### config.mk
export PLATFORM = ihp-sg13g2
export DESIGN_NAME = tick_stopwatch
export DESIGN_NICKNAME = d
export VERILOG_FILES = /design/src/rtl/tick_stopwatch.sv
export SDC_FILE = /design/constraint.sdc
export NUM_CORES = 1
export LEC_CHECK = 0
export BUFFER_PORTS_ARGS = -buffer_cell sg13g2_buf_2
export CORE_MARGIN = 24
export CORE_UTILIZATION = 40
export DETAILED_ROUTE_END_ITERATION = 8
export GPL_ROUTABILITY_DRIVEN = 0
export SLEW_MARGIN = 20
export SYNTH_ARGS = -nofsm -noshare
export SYNTH_HDL_FRONTEND = slang
export SYNTH_SLANG_ARGS = --single-unit
### constraint.sdc
create_clock -name clk -period 1.1 [get_ports clk]
set_input_delay 0.11 -clock clk [delete_from_list [all_inputs] [get_ports clk]]
set_output_delay 0.11 -clock clk [all_outputs]
set_load 0.005 [all_outputs]
### src/rtl/tick_stopwatch.sv
// tick_stopwatch: 00.0 .. 99.9 s BCD stopwatch with start/stop, clear and pause blink.
// Every external input is synchronized and edge-detected into a single-cycle tick.
// All outputs come straight from registers.
module tick_stopwatch #(
    parameter int HOLD_AT_MAX = 1
) (
    input  logic       clk,
    input  logic       rst,
    input  logic       slow_clk,
    input  logic       fast_clk,
    input  logic       btn_start,
    input  logic       btn_clear,
    output logic [3:0] tenths,
    output logic [3:0] ones,
    output logic [3:0] tens,
    output logic       running,
    output logic       overflow,
    output logic       blink
);

    typedef enum logic [1:0] {
        IDLE  = 2'd0,
        RUN   = 2'd1,
        PAUSE = 2'd2,
        FULL  = 2'd3
    } state_t;

    // Bit order of the input vectors: 0 slow, 1 fast, 2 start, 3 clear.
    logic [3:0] w_async;
    logic [3:0] r_sync1;
    logic [3:0] r_sync2;
    logic [3:0] r_prev;
    logic [3:0] r_armed;
    logic [1:0] r_vld;
    logic [3:0] w_tick;

    state_t     r_state;
    state_t     w_state_next;
    logic [3:0] r_tenths, r_ones, r_tens;
    logic [3:0] w_tenths_next, w_ones_next, w_tens_next;
    logic       r_running, r_overflow, r_blink;
    logic       w_ovf_next, w_blink_next;
    logic       w_at_max;
    logic [11:0] w_inc;

    // Ripple-carry BCD increment of {tens, ones, tenths}; wraps 99.9 -> 00.0.
    function automatic logic [11:0] bcd_inc(input logic [11:0] d);
        logic [3:0] t, o, n;
        t = d[11:8];
        o = d[7:4];
        n = d[3:0];
        if (n == 4'd9) begin
            n = 4'd0;
            if (o == 4'd9) begin
                o = 4'd0;
                t = (t == 4'd9) ? 4'd0 : t + 4'd1;
            end else begin
                o = o + 4'd1;
            end
        end else begin
            n = n + 4'd1;
        end
        return {t, o, n};
    endfunction

    assign w_async = {btn_clear, btn_start, fast_clk, slow_clk};

    // Input synchronizers and edge detectors. r_vld marks when r_sync2 holds a
    // real sample after reset; an input must be seen low before it can tick, so
    // a level already high at reset release never produces a tick.
    always_ff @(posedge clk or posedge rst) begin
        if (rst) begin
            r_sync1 <= '0;
            r_sync2 <= '0;
            r_prev  <= '0;
            r_armed <= '0;
            r_vld   <= '0;
        end else begin
            r_sync1 <= w_async;
            r_sync2 <= r_sync1;
            r_prev  <= r_sync2;
            r_vld   <= {r_vld[0], 1'b1};
            r_armed <= r_armed | (~r_sync2 & {4{r_vld[1]}});
        end
    end

    assign w_tick   = r_sync2 & ~r_prev & r_armed;
    assign w_at_max = (r_tens == 4'd9) && (r_ones == 4'd9) && (r_tenths == 4'd9);
    assign w_inc    = bcd_inc({r_tens, r_ones, r_tenths});

    // Next-state, next-digit and next-flag logic; priority is clear > start > slow.
    always_comb begin
        w_state_next  = r_state;
        w_tenths_next = r_tenths;
        w_ones_next   = r_ones;
        w_tens_next   = r_tens;
        w_ovf_next    = (r_state == FULL);
        w_blink_next  = r_blink;
        case (r_state)
            IDLE: begin
                if (w_tick[3]) begin
                    {w_tens_next, w_ones_next, w_tenths_next} = 12'h000;
                end else if (w_tick[2]) begin
                    w_state_next = RUN;
                end
            end
            RUN: begin
                if (w_tick[3]) begin
                    w_state_next = IDLE;
                    {w_tens_next, w_ones_next, w_tenths_next} = 12'h000;
                end else if (w_tick[2]) begin
                    w_state_next = PAUSE;
                end else if (w_tick[0]) begin
                    if (w_at_max) begin
                        w_ovf_next = 1'b1;
                        if (HOLD_AT_MAX != 0) begin
                            w_state_next = FULL;
                        end else begin
                            {w_tens_next, w_ones_next, w_tenths_next} = 12'h000;
                        end
                    end else begin
                        {w_tens_next, w_ones_next, w_tenths_next} = w_inc;
                    end
                end
            end
            PAUSE: begin
                if (w_tick[3]) begin
                    w_state_next = IDLE;
                    {w_tens_next, w_ones_next, w_tenths_next} = 12'h000;
                end else if (w_tick[2]) begin
                    w_state_next = RUN;
                end else if (w_tick[1]) begin
                    w_blink_next = ~r_blink;
                end
            end
            FULL: begin
                if (w_tick[3]) begin
                    w_state_next = IDLE;
                    w_ovf_next   = 1'b0;
                    {w_tens_next, w_ones_next, w_tenths_next} = 12'h000;
                end
            end
            default: begin
                w_state_next = IDLE;
            end
        endcase
        if (w_state_next != PAUSE) begin
            w_blink_next = 1'b0;
        end
    end

    // FSM state register.
    always_ff @(posedge clk or posedge rst) begin
        if (rst) begin
            r_state <= IDLE;
        end else begin
            r_state <= w_state_next;
        end
    end

    // Registered digits and status outputs.
    always_ff @(posedge clk or posedge rst) begin
        if (rst) begin
            r_tenths   <= 4'd0;
            r_ones     <= 4'd0;
            r_tens     <= 4'd0;
            r_running  <= 1'b0;
            r_overflow <= 1'b0;
            r_blink    <= 1'b0;
        end else begin
            r_tenths   <= w_tenths_next;
            r_ones     <= w_ones_next;
            r_tens     <= w_tens_next;
            r_running  <= (w_state_next == RUN);
            r_overflow <= w_ovf_next;
            r_blink    <= w_blink_next;
        end
    end

    assign tenths   = r_tenths;
    assign ones     = r_ones;
    assign tens     = r_tens;
    assign running  = r_running;
    assign overflow = r_overflow;
    assign blink    = r_blink;

endmodule

## Word level (Yosys, flattened, before mapping)

Cells that the tools add are included.

| word-level totals | value |
|---|---|
| bits in registers | 35 |
| output and inout port bits | 15 |
| logic and storage cells | 90 |

| operators by class | value |
|---|---|
| $add $sub $neg | 3 |
| equal/unequal tests | 16 |
| mux-type cells | 42 |
| bitwise logic cells | 7 |
| reduce and logical (&&, ||, !) cells | 10 |

Operators with widths:

| cell | count |
|---|---|
| two-way mux 4 bit | 19 |
| case mux 4 bit (2 select lines) | 3 |
| two-way mux 2 bit | 8 |
| inequality test 3 bit, second input constant | 5 |
| adder 4 x 1 -> 4 bit, second input constant | 3 |
| AND 4 bit | 3 |
| equality test 4 bit, second input constant | 3 |
| two-way mux 1 bit | 10 |
| NOT 4 bit | 2 |
| case mux 2 bit (4 select lines) | 1 |
| AND reduction 4 bit | 2 |
| inequality test 2 x 1 -> 1 bit, second input constant | 3 |
| AND reduction 6 bit | 1 |
| AND reduction 5 bit | 1 |
| equality test 2 x 1 -> 1 bit, second input constant | 2 |
| equality test 2 bit, second input constant | 2 |
| bitwise OR 4 bit | 1 |
| nonzero test 2 bit | 2 |
| OR reduction 3 bit | 1 |
| logical AND 1 bit | 2 |
| logical NOT 2 bit | 1 |
| inequality test 2 bit, second input constant | 1 |
| case mux 1 bit (2 select lines) | 1 |
| NOT 1 bit | 1 |

## Longest topological paths before layout

Gate-level depths: netlist of the first run.

| logic depth | value |
|---|---|
| depth in word-level cells | 11 |
| depth in mapped cells | 7 |
| mapped depth without buffers | 5 |

## Worst setup path after synthesis of the first run

Ideal clock, no wire load.

| path | value |
|---|---|
| path type | reg-to-reg |
| start point | register r_state[0] |
| end point | register r_tens[1] (netlist: tens[1]) |
| data arrival time | 950 ps |
| required time | 974 ps |
| path slack | 23 ps |
| cell stages (with the launch flop) | 7 |
| path buffers | 1 |
| period minus slack after synthesis | 1077 ps |
| cells stage by stage | dfrbpq_1 > nor2b_2 > and4_1 > buf_8 > o21ai_1 > or3_1 > a21oi_1 |

| on the way | value |
|---|---|
| word-level cells in the longest chain between the ends | 4 |

Ends and longest elaborated chain:

| element | RTL line | text |
|---|---|---|
| start, declared | 37 | `state_t r_state;` |
| start signal, assigned | 157 | `r_state <= w_state_next;` |
| equality test 2 bit / logical NOT 2 bit (equally long branches) | 99 | `case (r_state)` |
| OR reduction 3 bit (no source line) | - |  |
| inequality test 2 x 1 -> 1 bit (no source line) | - |  |
| AND reduction 6 bit (no source line) | - |  |
| end signal, assigned | 173 | `r_tens <= w_tens_next;` |
| end, declared | 39 | `logic [3:0] r_tenths, r_ones, r_tens;` |

Parallel ways exist; a longest one is shown, timed or not.
A chain may end at the register's enable or synchronous reset.

## Worst setup path in the final report of the first run

| path | value |
|---|---|
| start point | register r_ones[1] (netlist: ones[1]) |
| end point | register r_tenths[1] (netlist: tenths[1]) |

| on the way | value |
|---|---|
| word-level cells in the longest chain between the ends | 5 |

Ends and longest elaborated chain:

| element | RTL line | text |
|---|---|---|
| start, declared | 39 |  |
| start signal, assigned | 172 | `r_ones <= w_ones_next;` |
| equality test 4 bit | 88 | `assign w_at_max = (r_tens == 4'd9) && (r_ones == 4'd9) && (r_tenths == 4'd9);` |
| logical AND 1 bit (2 in series) | 88 |  |
| inequality test 3 bit (no source line) | - |  |
| AND reduction 4 bit (no source line) | - |  |
| end signal, assigned | 171 | `r_tenths <= w_tenths_next;` |
| end, declared | 39 |  |

No other way between the ends.

==> flow_metrics.py, run 1 <==
metrics = {
    "critical_path": {
        "required_ns": 1.19,
        "r2r_end": "tenths[1]",
        "worst-path-max-fanout": 4,
        "critPathArrivalTime_ns": 1.16,
        "path_cells": "or2_1 > or4_1 > o21ai_1 > buf_2 > o21ai_1 > a21oi_1",
        "slowest_stage": "or4_1",
        "r2r_cells": 6,
        "path_class": "flop to flop",
        "cp-end-kind": "flop",
        "crit_top_cell": "o21ai_1",
        "critPathMaxStageDelay_ns": 0.24,
        "start_kind": "flop",
        "reg2reg_slack_ns": 0.03,
        "r2r-start": "ones[1]",
    },
    "final_layout": {
        "seq_area_um2": 1720,
        "nets": 220,
        "final_util": 0.5265,
        "diodes": 0,
        "design_area_um2": 3491,
        "final_layout_size_suffix_gt1_frac": 0.2350,
        "fillers": 374,
        "layout_common_cells": "dfrbpq_1 (32), buf_1 (28), buf_2 (25)",
        "fin_cells": 217,
        "syn_to_final_growth_pct": 24.53,
        "multi_input_area_um2": 987.0,
        "final_common_cell": "dfrbpq_1",
    },
    "cts": {
        "path_clk_slew_ns": 0.04,
        "root_buffer": "buf_4",
        "cts_tree": "done",
        "insertion_delay_ns": 0.22,
        "clockBufferDepth": 2,
        "clkSinkCount": 35,
        "cts_buffers": 9,
        "ctsHtreeMaxLevel": 3,
    },
    "min_path": {
        "hold_path_end": "r_sync2[1]",
        "hold_path.class": "flop to flop",
        "hold_depth": 0,
        "min_from": "r_sync1[1]",
    },
    "route": {
        "ant_nets": 0,
        "vias": 1229,
        "vias_per_cell": 5.664,
        "wl_per_cell_um": 21.31,
        "drt_wl_total_um": 4624,
        "drc": 0,
        "drtPass1Iterations": 4,
        "first_iter_violations": 55,
    },
    "global_route": {
        "antenna_found_initial": 0,
        "grt_pass1_vias": 1226,
        "gr-total-overflow": 0,
        "grt_first_pass_wirelength_um": 7653,
        "grt_usage": 0.03943,
        "grt_max_degree": 9,
    },
    "logic_synthesis": {
        "synth_nets": 152,
        "ys_types": 32,
        "syn_area_um2": 2803,
        "avgSynthCellArea_um2": 19.20,
        "ys_warn_count": 1,
        "syn_inst": 146,
        "yosysSeqAreaShare": 0.6117,
        "synth_top_flop_cell": "dfrbpq_1",
        "synth_seq_cells": 35,
    },
    "power_and_ir_drop": {
        "power_leakage_nw": 215.5,
        "power.density_nw_per_um2": 727.9,
        "peakVddDrop_v": 0.009781,
    },
    "placement": {
        "dpl.hpwl_um": 3518,
        "dp_cells": 193,
        "placed_cell_area_um2": 3195,
        "place_ws_ns": -0.01157,
        "io_buffers": 20,
    },
    "floorplanning": {
        "die_width_um": 131.7,
        "core_area_um2": 6630,
        "tap_cells": 0,
        "top_level_ports": 21,
        "die_y_um": 131.7,
        "fp-row-count": 21,
        "initial_core_util": 0.4228,
        "die_area_um2": 17350,
    },
    "timing": {
        "finClkSkew_ns": 0.008383,
        "hold_violations": 0,
        "max_freq_mhz": 934.7,
        "finalCritPeriodShare": 0.9726,
        "setup_ws_ns": 0.03016,
        "slew_headroom": 0.8998,
        "hold_ws_ns": 0.1921,
        "drv_fanout": 0,
        "rsz0062_at_grt": "yes",
        "finalSetupViolCount": 0,
        "worst_pin_slew_ns": 0.2511,
        "min_period_ns": 1.070,
        "drv_slew": 0,
    },
    "job": {
        "drv_cap": 0,
    },
    "run_status": {
        "outcome": "completed",
    },
}
==> kinds of logic (layout without fill, tap and decap cells) <==
family | Yosys count | after routing | synth area share
other cells | 1 | 1 | 0.002589
buf+inv | 16 | 87 | 0.03948
compound gates | 25 | 25 | 0.09319
flops | 35 | 35 | 0.6117
mux | 2 | 2 | 0.01295
simple gates | 61 | 61 | 0.2091
xor+xnor | 6 | 6 | 0.03107
==> cells in the mapped netlist, drive strengths merged, types with 4 or more instances <==
library cell | count | area [um2]
nor3 | 4 | 36.29
nor4 | 4 | 65.32
nand2 | 9 | 68.95
nor2 | 16 | 116.1
dfrbpq | 35 | 1715
nand4 | 5 | 54.43
a21oi | 8 | 78.02
inv | 13 | 70.76
a21o | 6 | 76.20
or2 | 5 | 48.99
nand3 | 5 | 45.36
nand3b | 4 | 50.80
o21ai | 9 | 81.65
==> flip-flops by register name (all words and copies together) (netlist names) <==
signal	cells
r_prev	4
blink	1
r_vld	2
r_sync1	4
r_state	2
tens	4
ones	4
r_armed	4
running	1
overflow	1
tenths	4
r_sync2	4
==> power breakdown <==
group	switching [mW]	internal, mW	total, mW
Clock	0.297	0.313	0.610
Combinational	0.0960	0.0775	0.174
Sequential	0.0149	1.74	1.76
==> layer usage <==
| metal | GRT usage | vias to the layer above | wire length [um] |
|---|---|---|---|
| Metal1 | - | 670 | - |
| Metal2 | 0.1018 | 520 | 2533 |
| Metal3 | 0.06062 | 39 | 1923 |
| Metal4 | 0 | 0 | 168 |
| Metal5 | 0 | - | 0 |
==> worst max path at each step <==
stage                     from   endpoint  slack, ns  cells past startpoint
floorplan           r_state[0]    tens[1]       0.02                      6
global placement     tenths[1]    tens[1]       0.05                      5
detailed placement   tenths[1]  tenths[1]      -0.01                      5
CTS                 r_armed[0]    tens[1]      0.001                      6
global route         tenths[1]    ones[1]      -0.02                      6
finish                 ones[1]  tenths[1]       0.03                      6
==> cell type report <==
cell class | count | area share
Inverter | 13 | 0.02027
Sequential cell | 35 | 0.4927
Clock buffer | 9 | 0.03742
Tie cell | 1 | 0.002079
Multi-Input combinational cell | 94 | 0.2827
Timing Repair Buffer | 60 | 0.1570
Clock inverter | 5 | 0.007796
==> timing repair <==
item / CTS / global route
hold buffers: 4 / 0
setup buffers: 1 / 5
endpoints found under the hold margin: 4 / 0
pin swaps: 1 / 11
endpoints found under the setup margin: 3 / 10
resized for setup: 1 / 8
==> through the flow <==
stage | power (mW) | setup TNS (ns)
2_1_floorplan | 1.865 | 0
3_3_place_gp | 1.932 | 0
3_5_place_dp | 1.937 | -0.01908
4_1_cts | 2.563 | 0
5_1_grt | 2.636 | -0.09764
6_report | 2.541 | 0
==> worst max-delay path, delay by kind of cell (launching register included) <==
family                 cells  cell delay, ns
AND/OR/NAND/NOR            2            0.37
AO/OA/AOI/OAI              3            0.26
flip-flops                 1            0.19
buffers and inverters      1            0.12
Power figures use the tool's default switching activity.
==> run 2, diff against run 1 <==
--- a/config.mk
+++ b/config.mk
@@ -6,10 +6,12 @@
 export NUM_CORES = 1
 export LEC_CHECK = 0
 export BUFFER_PORTS_ARGS = -buffer_cell sg13g2_buf_2
-export CORE_MARGIN = 24
-export CORE_UTILIZATION = 40
+export CORE_MARGIN = 25
+export CORE_UTILIZATION = 51
 export DETAILED_ROUTE_END_ITERATION = 8
 export GPL_ROUTABILITY_DRIVEN = 0
+export PLACE_DENSITY = 0.77
+export REMOVE_ABC_BUFFERS = 1
 export SLEW_MARGIN = 20
 export SYNTH_ARGS = -nofsm -noshare
 export SYNTH_HDL_FRONTEND = slang
==> run 2 against run 1 <==
The run now ends with negative setup slack unresolved. Clock power up 1%. Die area decreased by 11%. Fmax decreased by 6.3%. First-iteration DRC count increased by 84%. Critical path type unchanged. Critical endpoint is now tens[1]. Largest power group unchanged. Highest routed layer unchanged.
==> flow_metrics.py, run 2 (synthesized netlist as in run 1, its figures left out) <==
metrics = {
    "final_layout": {
        "syn_to_final_growth_pct": 25.89,
        "nets": 222,
        "fin_cells": 219,
        "diodes": 0,
        "design_area_um2": 3529,
        "layout_common_cells": "dfrbpq_1 (33), buf_2 (29), buf_1 (26)",
        "final_common_cell": "dfrbpq_1",
        "fillers": 260,
        "final_layout_size_suffix_gt1_frac": 0.2557,
    },
    "timing": {
        "slew_headroom": 0.8901,
        "max_freq_mhz": 876.1,
        "finalSetupViolCount": 3,
        "rsz0062_at_grt": "yes",
        "tns_ns": -0.05424,
        "hold_violations": 0,
        "worst_pin_slew_ns": 0.2756,
        "drv_fanout": 0,
        "setup_ws_ns": -0.04147,
        "min_period_ns": 1.141,
        "finalCritPeriodShare": 1.038,
        "finClkSkew_ns": 0.009661,
        "drv_slew": 0,
    },
    "critical_path": {
        "r2r-start": "tenths[2]",
        "r2r_end": "tens[1]",
        "crit_top_cell": "o21ai_1",
        "slowest_stage": "or4_1",
        "r2r_cells": 6,
        "cp-end-kind": "flop",
        "required_ns": 1.19,
        "path_cells": "or2_2 > or4_1 > o21ai_1 > buf_2 > o21ai_1 > a21oi_1",
        "worst-path-max-fanout": 3,
        "critPathArrivalTime_ns": 1.23,
        "reg2reg_slack_ns": -0.04,
        "start_kind": "flop",
        "path_class": "flop to flop",
        "critPathMaxStageDelay_ns": 0.24,
    },
    "power_and_ir_drop": {
        "power.density_nw_per_um2": 724.8,
        "power_leakage_nw": 129.8,
        "peakVddDrop_v": 0.009835,
    },
    "min_path": {
        "hold_depth": 0,
        "hold_path.class": "flop to flop",
        "hold_path_end": "r_vld[1]",
        "min_from": "r_vld[0]",
    },
    "placement": {
        "io_buffers": 20,
        "dp_cells": 190,
        "dpl.hpwl_um": 3757,
        "placed_cell_area_um2": 3177,
    },
    "route": {
        "wl_per_cell_um": 23.12,
        "vias": 1293,
        "ant_nets": 0,
        "drc": 0,
        "drt_wl_total_um": 5064,
        "vias_per_cell": 5.904,
        "metal3WireLength_um": 2136,
        "drt-metal2-wl_um": 2639,
        "metal4_length_um": 288,
        "routed.top_layer": "Metal4",
        "first_iter_violations": 101,
        "drtPass1Iterations": 4,
    },
    "cts": {
        "clockBufferDepth": 2,
        "cts_tree": "done",
        "path_clk_slew_ns": 0.04,
        "ctsHtreeMaxLevel": 3,
        "root_buffer": "buf_4",
        "cts_buffers": 9,
        "insertion_delay_ns": 0.22,
        "clkSinkCount": 35,
    },
    "floorplanning": {
        "core_area_um2": 5274,
        "fp-row-count": 19,
        "die_width_um": 124.1,
        "top_level_ports": 21,
        "die_y_um": 124.1,
        "initial_core_util": 0.5315,
        "tap_cells": 0,
        "die_area_um2": 15410,
    },
    "global_route": {
        "grt_first_pass_wirelength_um": 7992,
        "gr-total-overflow": 0,
        "grt_usage": 0.04684,
        "grt_pass1_vias": 1273,
        "antenna_found_initial": 0,
        "grt_max_degree": 9,
    },
    "job": {
        "drv_cap": 0,
    },
    "run_status": {
        "outcome": "finished, violations left",
        "violations": "negative setup slack",
    },
}
[run 2: cell count changes in the layout (fill, tap and decap cells not counted), sizes merged]
cell  previous run  this run
buf             65        67
[run 2: worst max-delay path, delay by kind of cell, from the launching register on]
kind / cells / cell delay, ns
buffers and inverters: 1 / 0.13
flip-flops: 1 / 0.18
AO/OA/AOI/OAI: 3 / 0.31
AND/OR/NAND/NOR: 2 / 0.39
[run 2: how the worst max path moves through the flow]
stage	from	to	slack [ns]	depth (start not counted)
detailed placement	tenths[1]	tens[1]	-0.13	5
global route	tenths[1]	tens[1]	-0.14	6
finish	tenths[2]	tens[1]	-0.04	6
global placement	tenths[1]	tens[1]	-0.05	5
CTS	ones[2]	tens[1]	-0.02	6
floorplan	r_sync2[3]	r_state[1]	-0.01	4
[run 2: final cells by class]
cell class / count / area [um2] / area share
clock buffer: 9 / 130.6 / 0.03702
clock inverter: 5 / 27.22 / 0.007712
inverter: 13 / 70.76 / 0.02005
multi-input combinational: 94 / 996.1 / 0.2823
sequential: 35 / 1718 / 0.4869
tie: 1 / 7.258 / 0.002057
timing repair buffer: 62 / 578.8 / 0.1640
[run 2: stage by stage]
stage          power, mW    util  hold WS, ns  worst slack [ns]
2_1_floorplan      1.859       -       0.1422          -0.01429
3_5_place_dp       1.938  0.6023       0.1842           -0.1321
4_1_cts            2.558  0.6508       0.1920          -0.01776
3_3_place_gp       1.931  0.6023       0.1851          -0.05054
5_1_grt            2.649  0.6691       0.1954           -0.1382
6_report           2.558  0.6691       0.1908          -0.04147
[run 2: where the power goes]
group / switching (mW) / internal (mW)
Sequential: 0.0158 / 1.74
Combinational: 0.101 / 0.0816
Clock: 0.303 / 0.313
Total: 0.420 / 2.14
[run 2: repair_timing]
| item | in CTS | in global routing |
|---|---|---|
| setup endpoints to repair | 5 | 14 |
| pin swaps | 4 | 18 |
| setup buffers | 3 | 9 |
| endpoints found under the hold margin | 4 | 0 |
| resized for setup | 1 | 12 |
| gates cloned | 0 | 0 |
| hold buffers | 4 | 0 |
[run 2: per-layer routing]
layer	vias up	track usage
Metal1	668	-
Metal2	580	0.1213
Metal3	45	0.07182
Metal4	0	0
Metal5	-	0
==> run 3, diff against run 2 <==
--- a/config.mk
+++ b/config.mk
@@ -5,12 +5,15 @@
 export SDC_FILE = /design/constraint.sdc
 export NUM_CORES = 1
 export LEC_CHECK = 0
+export ABC_AREA = 1
 export BUFFER_PORTS_ARGS = -buffer_cell sg13g2_buf_2
+export CELL_PAD_IN_SITES_DETAIL_PLACEMENT = 2
+export CELL_PAD_IN_SITES_GLOBAL_PLACEMENT = 2
 export CORE_MARGIN = 25
-export CORE_UTILIZATION = 51
+export CORE_UTILIZATION = 34
 export DETAILED_ROUTE_END_ITERATION = 8
 export GPL_ROUTABILITY_DRIVEN = 0
-export PLACE_DENSITY = 0.77
+export PLACE_DENSITY_LB_ADDON = 0.1
 export REMOVE_ABC_BUFFERS = 1
 export SLEW_MARGIN = 20
 export SYNTH_ARGS = -nofsm -noshare
==> run 3 against run 2 <==
The run still ends with negative setup slack unresolved. Combinational power is 120% higher. Global-route usage shrank 0.67 points. Utilization down 22 points. Critical endpoint is now ones[3]. Synthesized cell count grew 6.8%. Highest routed layer unchanged.
==> flow_metrics.py, run 3 <==
metrics = {
    "run_status": {
        "outcome": "finished, violations left",
        "violations": "negative setup slack",
    },
    "final_layout": {
        "final_common_cell": "buf_1",
        "final_layout_size_suffix_gt1_frac": 0.2797,
        "layout_common_cells": "buf_1 (38), dfrbpq_1 (31), inv_1 (24), buf_2 (24), nand2_1 (17)",
        "diodes": 0,
        "nets": 239,
        "syn_to_final_growth_pct": 28.12,
        "final_util": 0.4537,
        "design_area_um2": 3522,
    },
    "power_and_ir_drop": {
        "power_leakage_nw": 275.8,
        "peakVddDrop_v": 0.01025,
        "power.density_nw_per_um2": 819.1,
        "power.total_mw": 2.885,
    },
    "global_route": {
        "grt_util_metal4": 0,
        "metal2_usage": 0.1102,
        "globalRoute.busiestLayer": "Metal2",
        "gr-total-overflow": 0,
        "grt_first_pass_wirelength_um": 8683,
        "use_metal3": 0.05694,
        "antenna_found_initial": 0,
        "grt_usage": 0.04018,
        "grt_pass1_vias": 1358,
        "grt_max_degree": 9,
    },
    "logic_synthesis": {
        "yosysSeqAreaShare": 0.6238,
        "yosysTopAreaCell": "dfrbpq_1",
        "synth.top_cell.area_share": 0.6238,
        "ys_types": 23,
        "syn_inst": 156,
        "synth_seq_cells": 35,
        "synth_common_cells": "dfrbpq_1 (35), nand2_1 (23), inv_1 (21), o21ai_1 (14), nor2_1 (13)",
        "yosys.cell_count.top_type": "dfrbpq_1",
        "syn_area_um2": 2749,
        "synth_top_flop_cell": "dfrbpq_1",
        "synthTopCellsByArea": "dfrbpq_1 (62%), nand2_1 (6.1%), o21ai_1 (4.6%)",
        "avgSynthCellArea_um2": 17.62,
        "ys_warn_count": 1,
    },
    "timing": {
        "max_freq_mhz": 908.3,
        "finClkSkew_ns": 0.005613,
        "min_period_ns": 1.101,
        "hold_violations": 0,
        "hold_ws_ns": 0.1957,
        "worst_pin_slew_ns": 0.2378,
        "finalSetupViolCount": 1,
        "drv_fanout": 0,
        "finalCritPeriodShare": 1.001,
        "rsz0062_at_grt": "yes",
        "drv_slew": 0,
        "tns_ns": -0.0009130,
        "setup_ws_ns": -0.0009130,
        "slew_headroom": 0.9051,
    },
    "route": {
        "drtPass1Iterations": 4,
        "first_iter_violations": 42,
        "wl_per_cell_um": 22.78,
        "vias": 1201,
        "drc": 0,
        "vias_per_cell": 5.089,
        "ant_nets": 0,
        "drt_wl_total_um": 5375,
    },
    "placement": {
        "dpl.hpwl_um": 3895,
        "placed_cell_area_um2": 3094,
        "io_buffers": 20,
    },
    "floorplanning": {
        "top_level_ports": 21,
        "tap_cells": 0,
        "fp-row-count": 23,
        "die_y_um": 139.9,
        "initial_core_util": 0.3541,
        "die_area_um2": 19580,
        "core_area_um2": 7762,
        "die_width_um": 139.9,
    },
    "critical_path": {
        "required_ns": 1.20,
        "r2r_cells": 9,
        "worst-path-max-fanout": 5,
        "path_class": "flop to flop",
        "r2r-start": "r_prev[2]",
        "reg2reg_slack_ns": -0.0009,
        "start_kind": "flop",
        "cp-end-kind": "flop",
        "critPathArrivalTime_ns": 1.20,
        "r2r_end": "ones[3]",
    },
    "cts": {
        "root_buffer": "buf_4",
        "cts_buffers": 9,
        "cts_tree": "done",
        "clkSinkCount": 35,
        "path_clk_slew_ns": 0.04,
        "clockBufferDepth": 2,
        "insertion_delay_ns": 0.23,
        "ctsHtreeMaxLevel": 3,
    },
    "min_path": {
        "hold_depth": 0,
        "hold_path_end": "r_sync2[3]",
        "hold_path.class": "flop to flop",
        "min_from": "r_sync1[3]",
    },
    "job": {
        "drv_cap": 0,
    },
}
## run 3: cell types whose count changed in the layout (fill, tap and decap cells not counted), moves of 6 or more
| cell | delta |
|---|---|
| nor2_2 | +7 |
| nor2_1 | -6 |
| inv_1 | +6 |
| nand2_1 | +11 |
| nand2_2 | +6 |
| buf_1 | +12 |
## run 3: how the worst max path moves through the flow
| stage | from | endpoint | slack, ns | depth (start not counted) |
|---|---|---|---|---|
| 5_1_grt | r_prev[2] | ones[3] | -0.11 | 9 |
| 6_report | r_prev[2] | ones[3] | -0.0009 | 9 |
| 4_1_cts | r_state[0] | ones[2] | -0.001 | 7 |
| 3_3_place_gp | ones[1] | tenths[1] | 0.02 | 10 |
| 3_5_place_dp | tenths[2] | tenths[1] | -0.08 | 10 |
| 2_1_floorplan | r_state[0] | tens[2] | -0.08 | 7 |
## run 3: critical path, stage by stage (launching register included)
cell and delay [ns]:
dfrbpq_1 0.18, inv_1 0.03, nand3_1 0.04, buf_4 0.10, nand3b_1 0.09, o21ai_1 0.13, buf_2 0.13, nand2_2 0.10
buf_1 0.09, o21ai_1 0.08
## run 3: stage by stage
| step | setup WS (ns) | cells |
|---|---|---|
| finish | -0.0009130 | 236 |
| floorplan | -0.07518 | 155 |
| CTS | -0.001442 | 226 |
| global route | -0.1109 | 236 |
| detailed placement | -0.08122 | 200 |
| global placement | 0.01789 | 200 |
## run 3: power by group
group          switching (mW)  internal [mW]
combinational           0.222          0.185
clock                   0.308          0.313
sequential             0.0326           1.82
total                   0.563           2.32
## run 3: cell families after synthesis
| group | share of synthesized area |
|---|---|
| compound gates | 0.06797 |
| flops | 0.6238 |
| xor+xnor | 0.02112 |
| other cells | 0.002640 |
| simple gates | 0.2238 |
| buf+inv | 0.06073 |
## run 3: repair_timing
| action | CTS | global route |
|---|---|---|
| resized for setup | 11 | 9 |
| setup buffers | 8 | 10 |
| pin swaps | 6 | 7 |
| setup endpoints to repair | 12 | 14 |
| hold buffers | 4 | 0 |
| endpoints found under the hold margin | 4 | 0 |
| gates cloned | 0 | 0 |
## run 3: final cells by class
type                            instances  area (um2)
Multi-Input combinational cell         94       910.8
Tie cell                                1       7.258
Timing Repair Buffer                   67       573.4
Fill cell                             515        4240
Inverter                               25       150.6
Sequential cell                        35        1722
Clock buffer                            9       130.6
Clock inverter                          5       27.22
## run 3: layer usage
metal / up-vias / wire length (um)
Metal4: 0 / 13
Metal2: 514 / 3225
Metal5: - / 0
Metal1: 683 / -
Metal3: 4 / 2135
